===== src/rtl/round_referee.sv =====
// Tug-of-War round controller: dark delay, lights, first-push arbitration.
// Ports: clk, rst, pb_l, pb_r, score[6:0] in; winrnd, right, leds_on out.
module round_referee #(
  parameter int MIN_DELAY = 1000,
  parameter int RAND_BITS = 12,
  parameter int CNT_W     = 16
) (
  input  logic       clk,
  input  logic       rst,
  input  logic       pb_l,
  input  logic       pb_r,
  input  logic [6:0] score,
  output logic       winrnd,
  output logic       right,
  output logic       leds_on
);

  typedef enum logic [2:0] {
    IDLE,
    DARK,
    LIT,
    REPORT,
    OVER
  } state_t;

  localparam logic [15:0] LFSR_SEED = 16'hACE1;
  // x^16+x^14+x^13+x^11+1, right-shifting Galois form
  localparam logic [15:0] LFSR_TAPS = 16'hB400;

  localparam logic [6:0] SC_WL  = 7'b1110000;
  localparam logic [6:0] SC_WR  = 7'b0000111;
  localparam logic [6:0] SC_ERR = 7'b1010101;

  state_t           state_q;
  logic [CNT_W-1:0] cnt_q;
  logic [15:0]      lfsr_q;
  logic [15:0]      lfsr_d;
  logic             pl_q;
  logic             pr_q;
  logic             winrnd_q;
  logic             right_q;
  logic             leds_q;

  logic             push_l;
  logic             push_r;
  logic             any_push;
  logic             who_right;
  logic             game_end;
  logic [CNT_W-1:0] delay_d;

  assign push_l   = pb_l & ~pl_q;
  assign push_r   = pb_r & ~pr_q;
  assign any_push = push_l | push_r;

  // Simultaneous pushes are settled by the LFSR coin.
  assign who_right = (push_l & push_r) ? lfsr_q[0] : push_r;

  assign game_end = (score == SC_WL) | (score == SC_WR) |
                    (score == SC_ERR);

  assign delay_d = CNT_W'(MIN_DELAY) +
                   CNT_W'(lfsr_q[RAND_BITS-1:0]);

  assign lfsr_d = {1'b0, lfsr_q[15:1]} ^
                  (lfsr_q[0] ? LFSR_TAPS : 16'h0000);

  always_ff @(posedge clk or posedge rst) begin
    if (rst) begin
      state_q  <= IDLE;
      cnt_q    <= '0;
      lfsr_q   <= LFSR_SEED;
      pl_q     <= 1'b1;
      pr_q     <= 1'b1;
      winrnd_q <= 1'b0;
      right_q  <= 1'b0;
      leds_q   <= 1'b0;
    end else begin
      lfsr_q <= lfsr_d;
      pl_q   <= pb_l;
      pr_q   <= pb_r;
      unique case (state_q)
        IDLE: begin
          winrnd_q <= 1'b0;
          leds_q   <= 1'b0;
          if (game_end) begin
            right_q <= 1'b0;
            state_q <= OVER;
          end else if (!pb_l && !pb_r) begin
            cnt_q   <= delay_d;
            state_q <= DARK;
          end
        end
        DARK: begin
          if (any_push) begin
            right_q  <= who_right;
            winrnd_q <= 1'b1;
            state_q  <= REPORT;
          end else begin
            cnt_q <= cnt_q - CNT_W'(1);
            if (cnt_q == CNT_W'(1)) begin
              leds_q  <= 1'b1;
              state_q <= LIT;
            end
          end
        end
        LIT: begin
          if (any_push) begin
            right_q  <= who_right;
            winrnd_q <= 1'b1;
            state_q  <= REPORT;
          end
        end
        REPORT: begin
          winrnd_q <= 1'b0;
          leds_q   <= 1'b0;
          state_q  <= IDLE;
        end
        OVER: begin
          winrnd_q <= 1'b0;
          right_q  <= 1'b0;
          leds_q   <= 1'b0;
        end
        default: state_q <= IDLE;
      endcase
    end
  end

  assign winrnd  = winrnd_q;
  assign right   = right_q;
  assign leds_on = leds_q;

endmodule


===== config.mk =====
export PLATFORM = ihp-sg13g2
export DESIGN_NAME = round_referee
export DESIGN_NICKNAME = d
export VERILOG_FILES = /design/src/rtl/round_referee.sv
export SDC_FILE = /design/constraint.sdc
export NUM_CORES = 1
export LEC_CHECK = 0
export ABC_CLOCK_PERIOD_IN_PS = 2000
export BUFFER_PORTS_ARGS = -buffer_cell sg13g2_buf_2
export CORE_ASPECT_RATIO = 0.9
export CORE_MARGIN = 20
export CORE_UTILIZATION = 23
export CTS_BUF_LIST = sg13g2_buf_16
export DETAILED_ROUTE_END_ITERATION = 10
export GPL_TIMING_DRIVEN = 0
export PLACE_DENSITY_LB_ADDON = 0.25
export SLEW_MARGIN = 20
export SYNTH_ARGS = -nofsm -noshare
export SYNTH_HDL_FRONTEND = slang
export SYNTH_SLANG_ARGS = --single-unit

===== constraint.sdc =====
create_clock -name clk -period 2 [get_ports clk]
set_clock_uncertainty 0.05 [all_clocks]
set_input_delay 0.5 -clock clk [delete_from_list [all_inputs] [get_ports clk]]
set_output_delay 0.5 -clock clk [all_outputs]
set_load 0.03 [all_outputs]

* Yosys cells after proc, flatten, opt, wreduce, memory -nomap -nowiden
Index checks and enable logic that the tools add are counted.
Word-level totals: register bits after elaboration 40, input port bits 11, output and inout port bits 3, logic and storage cells 72
Cells by class: add/sub/neg operators 2, equality and inequality tests 17, mux-type cells 20, bitwise operators 10, reductions and logical operators 15
Operators with widths (count):
- two-way mux 16 bit | 4
- case mux 16 bit (2 select lines) | 1
- equality test 16 x 1 -> 1 bit (second input constant) | 1
- subtractor 16 x 1 -> 16 bit (second input constant) | 1
- XOR 15 x 16 -> 16 bit | 1
- two-way mux 3 bit | 5
- equality test 7 bit (second input constant) | 2
- adder 10 x 12 -> 13 bit (first input constant) | 1
- inequality test 2 bit (second input constant) | 6
- case mux 3 bit (4 select lines) | 1
- AND reduction 4 bit | 2
- equality test 7 x 3 -> 1 bit (second input constant) | 1
- equality test 3 x 2 -> 1 bit (second input constant) | 2
- two-way mux 1 bit | 6
- inequality test 3 bit (second input constant) | 2
- AND reduction 3 bit | 2
- nonzero test 2 bit | 3
- case mux 1 bit (2 select lines) | 2
- bitwise AND 1 bit | 3
- equality test 3 x 1 -> 1 bit (second input constant) | 1
- equality test 3 bit (second input constant) | 1
- zero test 3 bit | 1
- inverter 1 bit | 3
- OR 1 bit | 3
- other kinds (8) | 9

* Longest topological paths before layout
Gate-level depths: netlist of the first run.
depth after elaboration 6, depth in mapped cells 8, gate-level depth less buffers 6

* Least setup slack after synthesis of the first run
No wires, ideal clock.
path type in2reg, start point input port score[5], end point register cnt_q[9], arrival time 1481 ps, required time 1822 ps, path slack 341 ps, stages on the path 8, path through nand2b_1 -> or4_1 -> a221oi_1 -> a21o_1 -> buf_8 -> buf_8 -> o21ai_1 -> o21ai_1
On the way: longest elaborated chain between the ends 5, elaborated cells on any way between the ends 7
Ends and longest elaborated chain:
- from (decl) | line 12 | input logic [6:0] score,
- equality test 7 bit / equality test 7 x 3 -> 1 bit (equally long branches) | line 58 | assign game_end = (score == SC_WL) | (score == SC_WR) |
- OR 1 bit | line 58
- OR 1 bit (*) | line 58
- inequality test 2 bit (no source line) (*)
- AND reduction 4 bit (no source line) (*)
- to (signal assigned) | line 89 | cnt_q <= delay_d;
- to (signal assigned) | line 99 | cnt_q <= cnt_q - CNT_W'(1);
- to (decl) | line 35 | logic [CNT_W-1:0] cnt_q;
Mark *: on every way between the ends. The rest lies on a longest branch, timed or not. A chain may end at the register's enable or synchronous reset.

* Worst setup path in the final report of the first run
Same ends and word-level chain as after synthesis.

==> out/metrics.yaml, run 1 <==
clocking:
  holdBufCountCts: 0
  insertion_delay_ns: 0.16
  root_buffer: "buf_16"
  cts_resized: 0
  cts_buffers: 9
  cts_sinks: 40
  htreeDepth: 3
  cts.clk_slew.worst_paths_ns: 0.02
  cts_tree: "built"
  cts_buffer_depth: 2
sta:
  fin_crit_sh: 0.879
  whs_ns: 0.170
  fmax_ghz: 0.569
  hold_viol: 0
  report.final.slew_viol_count: 0
  setup_ws_ns: 0.242
  rsz0062_at_grt: "false"
  fin_crit_ns: 1.76
  worst_pin_slew_ns: 0.315
  drv_fanout: 0
  slew_headroom: 0.874
  setup_viol: 0
drt:
  firstDrtPassIters: 4
  drt_iter0_drc: 46
  wl_mm: 6.38
  viasPerCell: 6.34
  antenna_left: 0
  drc: 0
  post_drt_wl_per_cell_um: 25.2
  via_count: 1605
global_routing:
  grt_max_degree: 9
  grt_pass1_wl_mm: 10.3
  grt_pass1_vias: 1694
  track_usage: 0.0339
  antenna_found_initial: 0
  overflow: 0
critical_path:
  worstPathRequired_ns: 1.97
  worstSetupPathType: "primary input to flop"
  crit_arrival_ns: 1.73
  critPathMaxFanout: 8
  startpoint_type: "primary input"
  crit_path_end_kind: "flop"
power:
  p_sw_mw: 0.710
  comb_power_share: 0.205
  vdd_drop_max_mv: 5.43
  p_seq_frac: 0.482
  internal-power_mw: 2.18
  power_density_nw_per_um2: 678
  clkPwrFrac: 0.313
  swShare: 0.246
  power_mw: 2.89
  power.leakage_nw: 693
synthesis:
  synth_simple_gate_area_frac: 0.203
  ys_seq_area_frac: 0.540
  synth_top_area_cell: "dfrbpq_1"
  synth_comb_area_leader: "simple AND/OR/NAND/NOR gates"
  synth.top_cell.area_share: 0.540
  ys_warn_count: 1
  syn_nets: 228
  synth_commonest_cells: "dfrbpq_1 (40), o21ai_1 (33), inv_1 (19), nor2_1 (18), nand2_1 (12)"
  netlist_instances: 217
  muxShareOfSynthArea: 0.00500
  synth_compound_area_frac: 0.163
  synth_xor_area_frac: 0.0360
  ys_ff_latch: 40
  syn_area_um2: 3630
  ys_types: 29
  ys_top_cells_by_area: "dfrbpq_1 (54%), o21ai_1 (8.2%), nor2_1 (3.6%), inv_1 (2.8%), a21oi_1 (2.7%)"
  syn_area_per_cell_um2: 16.7
  yosysMostFrequentCell: "dfrbpq_1"
  dominantRegCellSynth: "dfrbpq_1"
die:
  die_x_um: 172
  dieArea_um2: 27400
  rows: 30
  core_um2: 15000
  fp.dieH_um: 159
  num_io_pins: 14
  start_util: 0.243
  nWellTaps: 0
placement:
  dpl_cell_area_um2: 3840
  port-buffer-count: 13
  gp_congestion: 0.453
  dp.final_hpwl_mm: 4.84
  dp_slack_ns: -0.0844
layout:
  area_delta_synth_final_pct: 17.3
  nFillCells: 1006
  stdcell_area_um2: 4260
  fin_nets: 266
  drive_gt1_frac: 0.111
  diodes: 0
worst_hold_path:
  hp-class: "flop to flop"
status:
  outcome: "finished, final reports clean"
run:
  max-cap-violations: 0
==> worst max-delay path: stages <==
cell and delay (ns):
buf_2 0.06, nand2b_1 0.09, or4_1 0.19, a221oi_1 0.14, buf_2 0.12, a21o_1 0.12, buf_8 0.08, buf_8 0.07
buf_1 0.18, o21ai_1 0.11, o21ai_1 0.06
==> kinds of logic after synthesis <==
family,count (synthesis)
xor+xnor,9
flops,40
simple gates,81
compound gates,60
buf+inv,26
mux,1
==> state kept, by name (all words and copies together) (netlist names) <==
signal   flops
state_q      3
leds_on      1
winrnd       1
pr_q         1
pl_q         1
cnt_q       16
lfsr_q      16
right        1
==> layout by cell type, fill, tap and decap left out <==
cell      instances
a221oi_1          1
buf_1            17
a22oi_1           8
nor3_1            8
buf_8             2
buf_16            9
nor3_2            1
or3_1             1
a21o_1            6
mux2_1            1
nand3b_1          2
and3_1            2
a21oi_2           1
buf_2            14
xnor2_1           4
xor2_1            5
or4_1             3
inv_1            19
nand2_1          12
nand4_1           2
nor2_1           18
nor4_1            6
o21ai_1          33
dfrbpq_1         40
and2_1            6
nor2b_1           4
nand3_1           9
a21oi_1          11
nand2b_1          6
or2_1             1
buf_4             1
==> final timing paths <==
path / startpoint / end / slack (ns) / cells past startpoint
setup / recovery: score[5] / cnt_q[9] / 0.24 / 11
min in group asynchronous: rst / cnt_q[8] / 0.72 / 3
hold reg to reg: lfsr_q[6] / lfsr_q[5] / 0.17 / 0
setup reg to reg: state_q[0] / cnt_q[4] / 0.47 / 8
max in group asynchronous: rst / lfsr_q[4] / 0.85 / 4
hold / removal: lfsr_q[6] / lfsr_q[5] / 0.17 / 0
==> power groups by stage <==
stage                     clock [mW]  combinational (mW)  sequential, mW
after floorplan                    0               0.411            1.39
after global placement             0               0.563            1.40
after detailed placement           0               0.592            1.40
after CTS                      0.917               0.598            1.39
after global routing           0.945               0.667            1.41
final                          0.905               0.591            1.39
==> cell type report <==
type / count / area, um2 / share of cell area
Sequential cell: 40 / 1960 / 0.460
Inverter: 19 / 103 / 0.0243
Clock buffer: 9 / 408 / 0.0958
Multi-Input combinational cell: 151 / 1480 / 0.347
Timing Repair Buffer: 27 / 221 / 0.0520
Buffer: 7 / 90.7 / 0.0213
==> per-layer routing <==
metal	vias to the layer above	global-route usage	wire, um
Metal5	-	0	0
Metal4	0	0	56
Metal3	15	0.0581	2940
Metal2	723	0.0790	3390
Metal1	867	-	-
==> through the flow <==
| step | TNS (ns) | cells | util |
|---|---|---|---|
| finish | 0 | 253 | 0.285 |
| global route | 0 | 253 | 0.285 |
| CTS | 0 | 251 | 0.284 |
| detailed placement | -0.664 | 242 | 0.256 |
| global placement | 0 | 230 | 0.250 |
| floorplan | 0 | 217 | - |
==> repair_timing <==
item,4_1_cts,5_1_grt
setup buffers,0,2
endpoints found under the hold margin,0,0
endpoints found under the setup margin,0,10
Power figures use the tool's default switching activity.
==> inputs of run 2 (changes only) <==
- PLACE_DENSITY: not set -> 0.49
- PLACE_DENSITY_LB_ADDON: 0.25 -> not set
==> out/metrics.yaml, run 2 (synthesis gave the netlist of run 1 again) <==
worst_hold_path:
  hold_start: "lfsr_q[2]"  # was lfsr_q[6]
  hp-class: "flop to flop"  # unchanged
run:
  max-cap-violations: 0  # unchanged
layout:
  drive_gt1_frac: 0.110  # was 0.111
  nFillCells: 1007  # was 1,006
  biggestRegsByFlops: "cnt_q: 16 flops, lfsr_q: 16 flops, state_q: 3 flops"  # unchanged
  final_common_cell: "dfrbpq_1"  # unchanged
  diodes: 0  # unchanged
  multi_input_area_um2: 1480  # unchanged
  stdcell_area_um2: 4270  # was 4260 um2
  register_area_um2: 1960  # unchanged
  area_delta_synth_final_pct: 17.5  # was 17.3%
  final_cell_mix: "dfrbpq_1 (40), o21ai_1 (33), inv_1 (19), nor2_1 (18), buf_1 (18)"  # was dfrbpq_1 (40), o21ai_1 (33), inv_1 (19), nor2_1 (18), buf_1 (17)
  fin_cells: 254  # was 253
  fin_nets: 267  # was 266
  final_util: 0.285  # about the same
placement:
  dp.final_hpwl_mm: 4.84  # about the same
  port-buffer-count: 13  # unchanged
  gp_congestion: 0.458  # was 0.453
  dpl_cell_area_um2: 3840  # about the same
  place_inst: 243  # was 242
clocking:
  cts_sinks: 40  # unchanged
  cts_buffers: 9  # unchanged
  holdBufCountCts: 0  # unchanged
  cts_tree: "built"  # unchanged
  root_buffer: "buf_16"  # unchanged
  cts_resized: 0  # unchanged
  htreeDepth: 3  # unchanged
  insertion_delay_ns: 0.16  # about the same
  cts.clk_slew.worst_paths_ns: 0.02  # about the same
  cts_buffer_depth: 2  # unchanged
  cts_setup_buffers: 0  # unchanged
global_routing:
  grt_pass1_vias: 1698  # was 1,694
  antenna_found_initial: 0  # unchanged
  track_usage: 0.0340  # was 0.0339
  grt_pass1_wl_mm: 10.4  # was 10.3 mm
  grt_max_degree: 9  # unchanged
  overflow: 0  # unchanged
drt:
  drt_iter0_drc: 62  # was 46
  post_drt_wl_per_cell_um: 25.2  # about the same
  antenna_left: 0  # unchanged
  drc: 0  # unchanged
  via_count: 1611  # was 1,605
  firstDrtPassIters: 4  # unchanged
  viasPerCell: 6.34  # about the same
  wl_mm: 6.41  # was 6.38 mm
critical_path:
  cp_top_family: "buffers and inverters"  # unchanged
  crit_path_end_kind: "flop"  # unchanged
  worstSetupPathType: "primary input to flop"  # unchanged
  critPathMaxFanout: 8  # unchanged
  crit_arrival_ns: 1.74  # was 1.73 ns
  r2r-start: "state_q[0]"  # unchanged
  cp_slowest_cell: "or4_1"  # unchanged
  startpoint_type: "primary input"  # unchanged
  crit_chain: "buf_2, nand2b_1, or4_1, a221oi_1, buf_2, a21o_1, buf_8, buf_8, buf_1, o21ai_1, o21ai_1"  # unchanged
  worstPathRequired_ns: 1.98  # was 1.97 ns
  slowest_delay_ns: 0.19  # about the same
  startpoint: "score[5]"  # unchanged
  path_buf_inv: 5  # unchanged
status:
  outcome: "finished, final reports clean"  # unchanged
power:
  vdd_drop_max_mv: 6.25  # was 5.43 mV
  power_density_nw_per_um2: 680  # was 678 nW/um2
  power.leakage_nw: 692  # was 693 nW
sta:
  slew_headroom: 0.891  # was 0.874
  whs_ns: 0.163  # was 0.170 ns
  fin_crit_sh: 0.882  # was 0.879
  hold_viol: 0  # unchanged
  rsz0062_at_grt: "false"  # unchanged
  setup_viol: 0  # unchanged
  fin_crit_ns: 1.76  # about the same
  drv_fanout: 0  # unchanged
  worst_pin_slew_ns: 0.274  # was 0.315 ns
  fin_tns_setup_ns: 0  # unchanged
  fmax_ghz: 0.567  # was 0.569 GHz
  report.final.slew_viol_count: 0  # unchanged
die:
  die_x_um: 172  # unchanged
  dieArea_um2: 27400  # unchanged
  core_um2: 15000  # unchanged
  rows: 30  # unchanged
  fp.dieH_um: 159  # unchanged
  num_io_pins: 14  # unchanged
  nWellTaps: 0  # unchanged
  start_util: 0.243  # unchanged
==> run 2: changes by cell type in the layout (fill, tap and decap cells not counted) <==
cell,delta
buf_1,+1
==> run 2: power by group <==
part	switching, mW	internal (mW)
logic	0.364	0.236
registers	0.104	1.29
clock network	0.255	0.652
==> run 2: per-stage QoR <==
stage          setup WS, ns  power [mW]
2_1_floorplan         0.341        1.80
3_3_place_gp         0.0974        1.96
3_5_place_dp         -0.101        1.99
4_1_cts              0.0687        2.91
5_1_grt               0.152        3.03
6_report              0.236        2.90
==> run 2: final cells by class <==
| cell class | count | share of cell area |
|---|---|---|
| plain buffers | 7 | 0.0213 |
| clock buffers | 9 | 0.0957 |
| inverters | 19 | 0.0242 |
| multi-input cells | 151 | 0.346 |
| flip-flops and latches | 40 | 0.459 |
| repair buffers | 28 | 0.0536 |
==> run 2: worst reg2reg max path, delay by kind of cell (launching register included) <==
kind	cells	stage delay, ns
AND/OR/NAND/NOR	1	0.13
buffers and inverters	3	0.51
flip-flops	1	0.24
AO/OA/AOI/OAI	4	0.48
==> run 2: final timing paths <==
kind	end	slack, ns	cells after the start
max	cnt_q[9]	0.24	11
min in group asynchronous	lfsr_q[8]	0.65	3
min	lfsr_q[1]	0.16	0
max reg2reg	cnt_q[7]	0.46	8
min reg2reg	lfsr_q[1]	0.16	0
max in group asynchronous	pl_q	0.70	5
==> run 2: metal layers <==
metal	vias to the layer above	track usage	wire [um]
Metal5	-	0	0
Metal4	0	0	81
Metal3	16	0.0607	3070
Metal2	729	0.0765	3260
Metal1	866	-	-
==> inputs of run 3 (changes only) <==
- ABC_AREA: not set -> 1
- PLACE_DENSITY: 0.49 -> 0.48
==> out/metrics.yaml, run 3 <==
placement:
  port-buffer-count: 13  # unchanged
  dp_slack_ns: 0.258  # was -0.101 ns
  place_inst: 287  # was 243
  gp_congestion: 0.458  # about the same
  dpl_cell_area_um2: 4020  # was 3840 um2
  dp.final_hpwl_mm: 5.28  # was 4.84 mm
global_routing:
  antenna_found_initial: 0  # unchanged
  grt_pass1_vias: 1824  # was 1,698
  overflow: 0  # unchanged
  track_usage: 0.0362  # was 0.0340
  grt_pass1_wl_mm: 11.4  # was 10.4 mm
  grt_max_degree: 9  # unchanged
power:
  p_seq_frac: 0.449  # was 0.480
  internal-power_mw: 2.30  # was 2.18 mW
  clkPwrFrac: 0.287  # was 0.313
  power.leakage_nw: 734  # was 692 nW
  swShare: 0.280  # was 0.249
  vdd_drop_max_mv: 12.7  # was 6.25 mV
  power_mw: 3.19  # was 2.90 mW
  p_sw_mw: 0.894  # was 0.723 mW
  comb_power_share: 0.264  # was 0.207
  power_density_nw_per_um2: 720  # was 680 nW/um2
die:
  die_x_um: 176  # was 172 um
  num_io_pins: 14  # unchanged
  dieArea_um2: 28500  # was 27,400 um2
  rows: 31  # was 30
  fp.dieH_um: 162  # was 159 um
  core_um2: 15900  # was 15,000 um2
  nWellTaps: 0  # unchanged
  start_util: 0.240  # was 0.243
layout:
  fin_nets: 309  # was 267
  biggestRegsByFlops: "cnt_q: 16 flops, lfsr_q: 16 flops, state_q: 3 flops"  # unchanged
  diodes: 0  # unchanged
  fin_cells: 296  # was 254
  drive_gt1_frac: 0.132  # was 0.110
  stdcell_area_um2: 4430  # was 4270 um2
  multi_input_area_um2: 1570  # was 1480 um2
  final_common_cell: "nand2_1"  # was dfrbpq_1
  register_area_um2: 1960  # unchanged
  area_delta_synth_final_pct: 16.3  # was 17.5%
  nFillCells: 1095  # was 1,007
  final_util: 0.279  # was 0.285
  final_cell_mix: "nand2_1 (57), dfrbpq_1 (40), inv_1 (35), o21ai_1 (27), nand3_1 (26)"  # was dfrbpq_1 (40), o21ai_1 (33), inv_1 (19), nor2_1 (18), buf_1 (18)
synthesis:
  syn_area_um2: 3810  # was 3630 um2
  synth.top_cell.area_share: 0.514  # was 0.540
  netlist_instances: 261  # was 217
  dominantRegCellSynth: "dfrbpq_1"  # unchanged
  yosysMostFrequentCell: "nand2_1"  # was dfrbpq_1
  ys_types: 24  # was 29
  ys_warn_count: 1  # unchanged
  synth_commonest_cells: "nand2_1 (57), dfrbpq_1 (40), inv_1 (35), o21ai_1 (27), nand3_1 (26)"  # was dfrbpq_1 (40), o21ai_1 (33), inv_1 (19), nor2_1 (18), nand2_1 (12)
  ys_seq_area_frac: 0.514  # was 0.540
  ys_top_cells_by_area: "dfrbpq_1 (51%), nand2_1 (11%), o21ai_1 (6.4%), nand3_1 (6.2%), inv_1 (5.0%)"  # was dfrbpq_1 (54%), o21ai_1 (8.2%), nor2_1 (3.6%), inv_1 (2.8%), a21oi_1 (2.7%)
  synth_top_area_cell: "dfrbpq_1"  # unchanged
  syn_nets: 272  # was 228
  syn_area_per_cell_um2: 14.6  # was 16.7 um2
  ys_ff_latch: 40  # unchanged
sta:
  slew_headroom: 0.904  # was 0.891
  fin_crit_ns: 1.57  # was 1.76 ns
  drv_fanout: 0  # unchanged
  fin_tns_setup_ns: 0  # unchanged
  whs_ns: 0.160  # was 0.163 ns
  rsz0062_at_grt: "false"  # unchanged
  fin_crit_sh: 0.784  # was 0.882
  fmax_ghz: 0.638  # was 0.567 GHz
  setup_ws_ns: 0.432  # was 0.236 ns
  hold_viol: 0  # unchanged
  worst_pin_slew_ns: 0.242  # was 0.274 ns
  report.final.slew_viol_count: 0  # unchanged
  setup_viol: 0  # unchanged
drt:
  wl_mm: 6.95  # was 6.41 mm
  wl_metal4_um: 54  # was 81 um
  drt_iter0_drc: 49  # was 62
  drc: 0  # unchanged
  antenna_left: 0  # unchanged
  via_count: 1724  # was 1,611
  post_drt_wl_per_cell_um: 23.5  # was 25.2 um
  wl_metal3_mm: 3.35  # was 3.07 mm
  route.layer.metal2.wl_mm: 3.54  # was 3.26 mm
  firstDrtPassIters: 4  # unchanged
  viasPerCell: 5.82  # was 6.34
run:
  max-cap-violations: 0  # unchanged
clocking:
  cts_resized: 0  # unchanged
  cts_sinks: 40  # unchanged
  cts_tree: "built"  # unchanged
  htreeDepth: 3  # unchanged
  holdBufCountCts: 0  # unchanged
  cts.clk_slew.worst_paths_ns: 0.02  # about the same
  root_buffer: "buf_16"  # unchanged
  cts_buffers: 9  # unchanged
  cts_buffer_depth: 2  # unchanged
  insertion_delay_ns: 0.16  # about the same
  cts_setup_buffers: 0  # unchanged
critical_path:
  crit_chain: "buf_2, inv_1, o21ai_1, inv_1, nor2_1, nor2_1, nor2b_2, buf_4, buf_1, nand2_1, o21ai_1"  # was buf_2, nand2b_1, or4_1, a221oi_1, buf_2, a21o_1, buf_8, buf_8, buf_1, o21ai_1, o21ai_1
  critPathMaxFanout: 8  # unchanged
  reg2reg_slack_ns: 0.53  # was 0.46 ns
  crit_path_end_kind: "flop"  # unchanged
  crit_arrival_ns: 1.55  # was 1.74 ns
  path_buf_inv: 5  # unchanged
  cp_slowest_cell: "buf_1"  # was or4_1
  startpoint_type: "primary input"  # unchanged
  cp_top_family: "buffers and inverters"  # unchanged
  slowest_delay_ns: 0.21  # was 0.19 ns
  worstSetupPathType: "primary input to flop"  # unchanged
  worstPathRequired_ns: 1.98  # about the same
status:
  outcome: "finished, final reports clean"  # unchanged
worst_hold_path:
  hp-class: "flop to flop"  # unchanged
==> run 3: cell count changes in the layout (fill, tap and decap cells not counted), moves of 6 or more <==
cell and delta:
a21o_1 -6, a22oi_1 -6, and2_1 -6, inv_1 +16, nand2_1 +45, nand3_1 +17
nor3_1 -8, nor4_1 -6, o21ai_1 -6
==> run 3: path summary, 6_finish.rpt <==
kind	cells past startpoint	to	startpoint
max reg2reg	9	cnt_q[11]	state_q[1]
min	0	lfsr_q[1]	lfsr_q[2]
max	11	cnt_q[1]	pb_l
min reg2reg	0	lfsr_q[1]	lfsr_q[2]
min in group asynchronous	3	lfsr_q[9]	rst
max in group asynchronous	5	lfsr_q[10]	rst
==> run 3: power by group through the flow <==
stage / registers (mW) / logic [mW] / clock network (mW)
after floorplan: 1.44 / 0.586 / 0
after global placement: 1.44 / 0.800 / 0
after detailed placement: 1.44 / 0.843 / 0
after CTS: 1.43 / 0.848 / 0.933
after global routing: 1.45 / 0.965 / 0.958
final: 1.43 / 0.842 / 0.917
==> run 3: logic make-up (layout without fill, tap and decap cells) <==
family	count (synthesis)	after routing	share of synthesized area
simple gates	127	127	0.276
flops	40	40	0.514
compound gates	44	44	0.106
buf+inv	42	77	0.0729
xor+xnor	7	7	0.0267
mux	1	1	0.00476
==> run 3: area by class of cell <==
type                    instances  share of cell area
flip-flops and latches         40               0.442
multi-input cells             179               0.355
plain buffers                   5              0.0156
inverters                      37              0.0471
clock buffers                   9              0.0921
repair buffers                 26              0.0479
==> run 3: layer usage <==
| layer | up-vias | GRT usage | share of wire |
|---|---|---|---|
| Metal1 | 940 | - | - |
| Metal2 | 773 | 0.0840 | 0.51 |
| Metal3 | 11 | 0.0629 | 0.48 |
| Metal4 | 0 | 0 | 0.0078 |
| Metal5 | - | 0 | 0 |
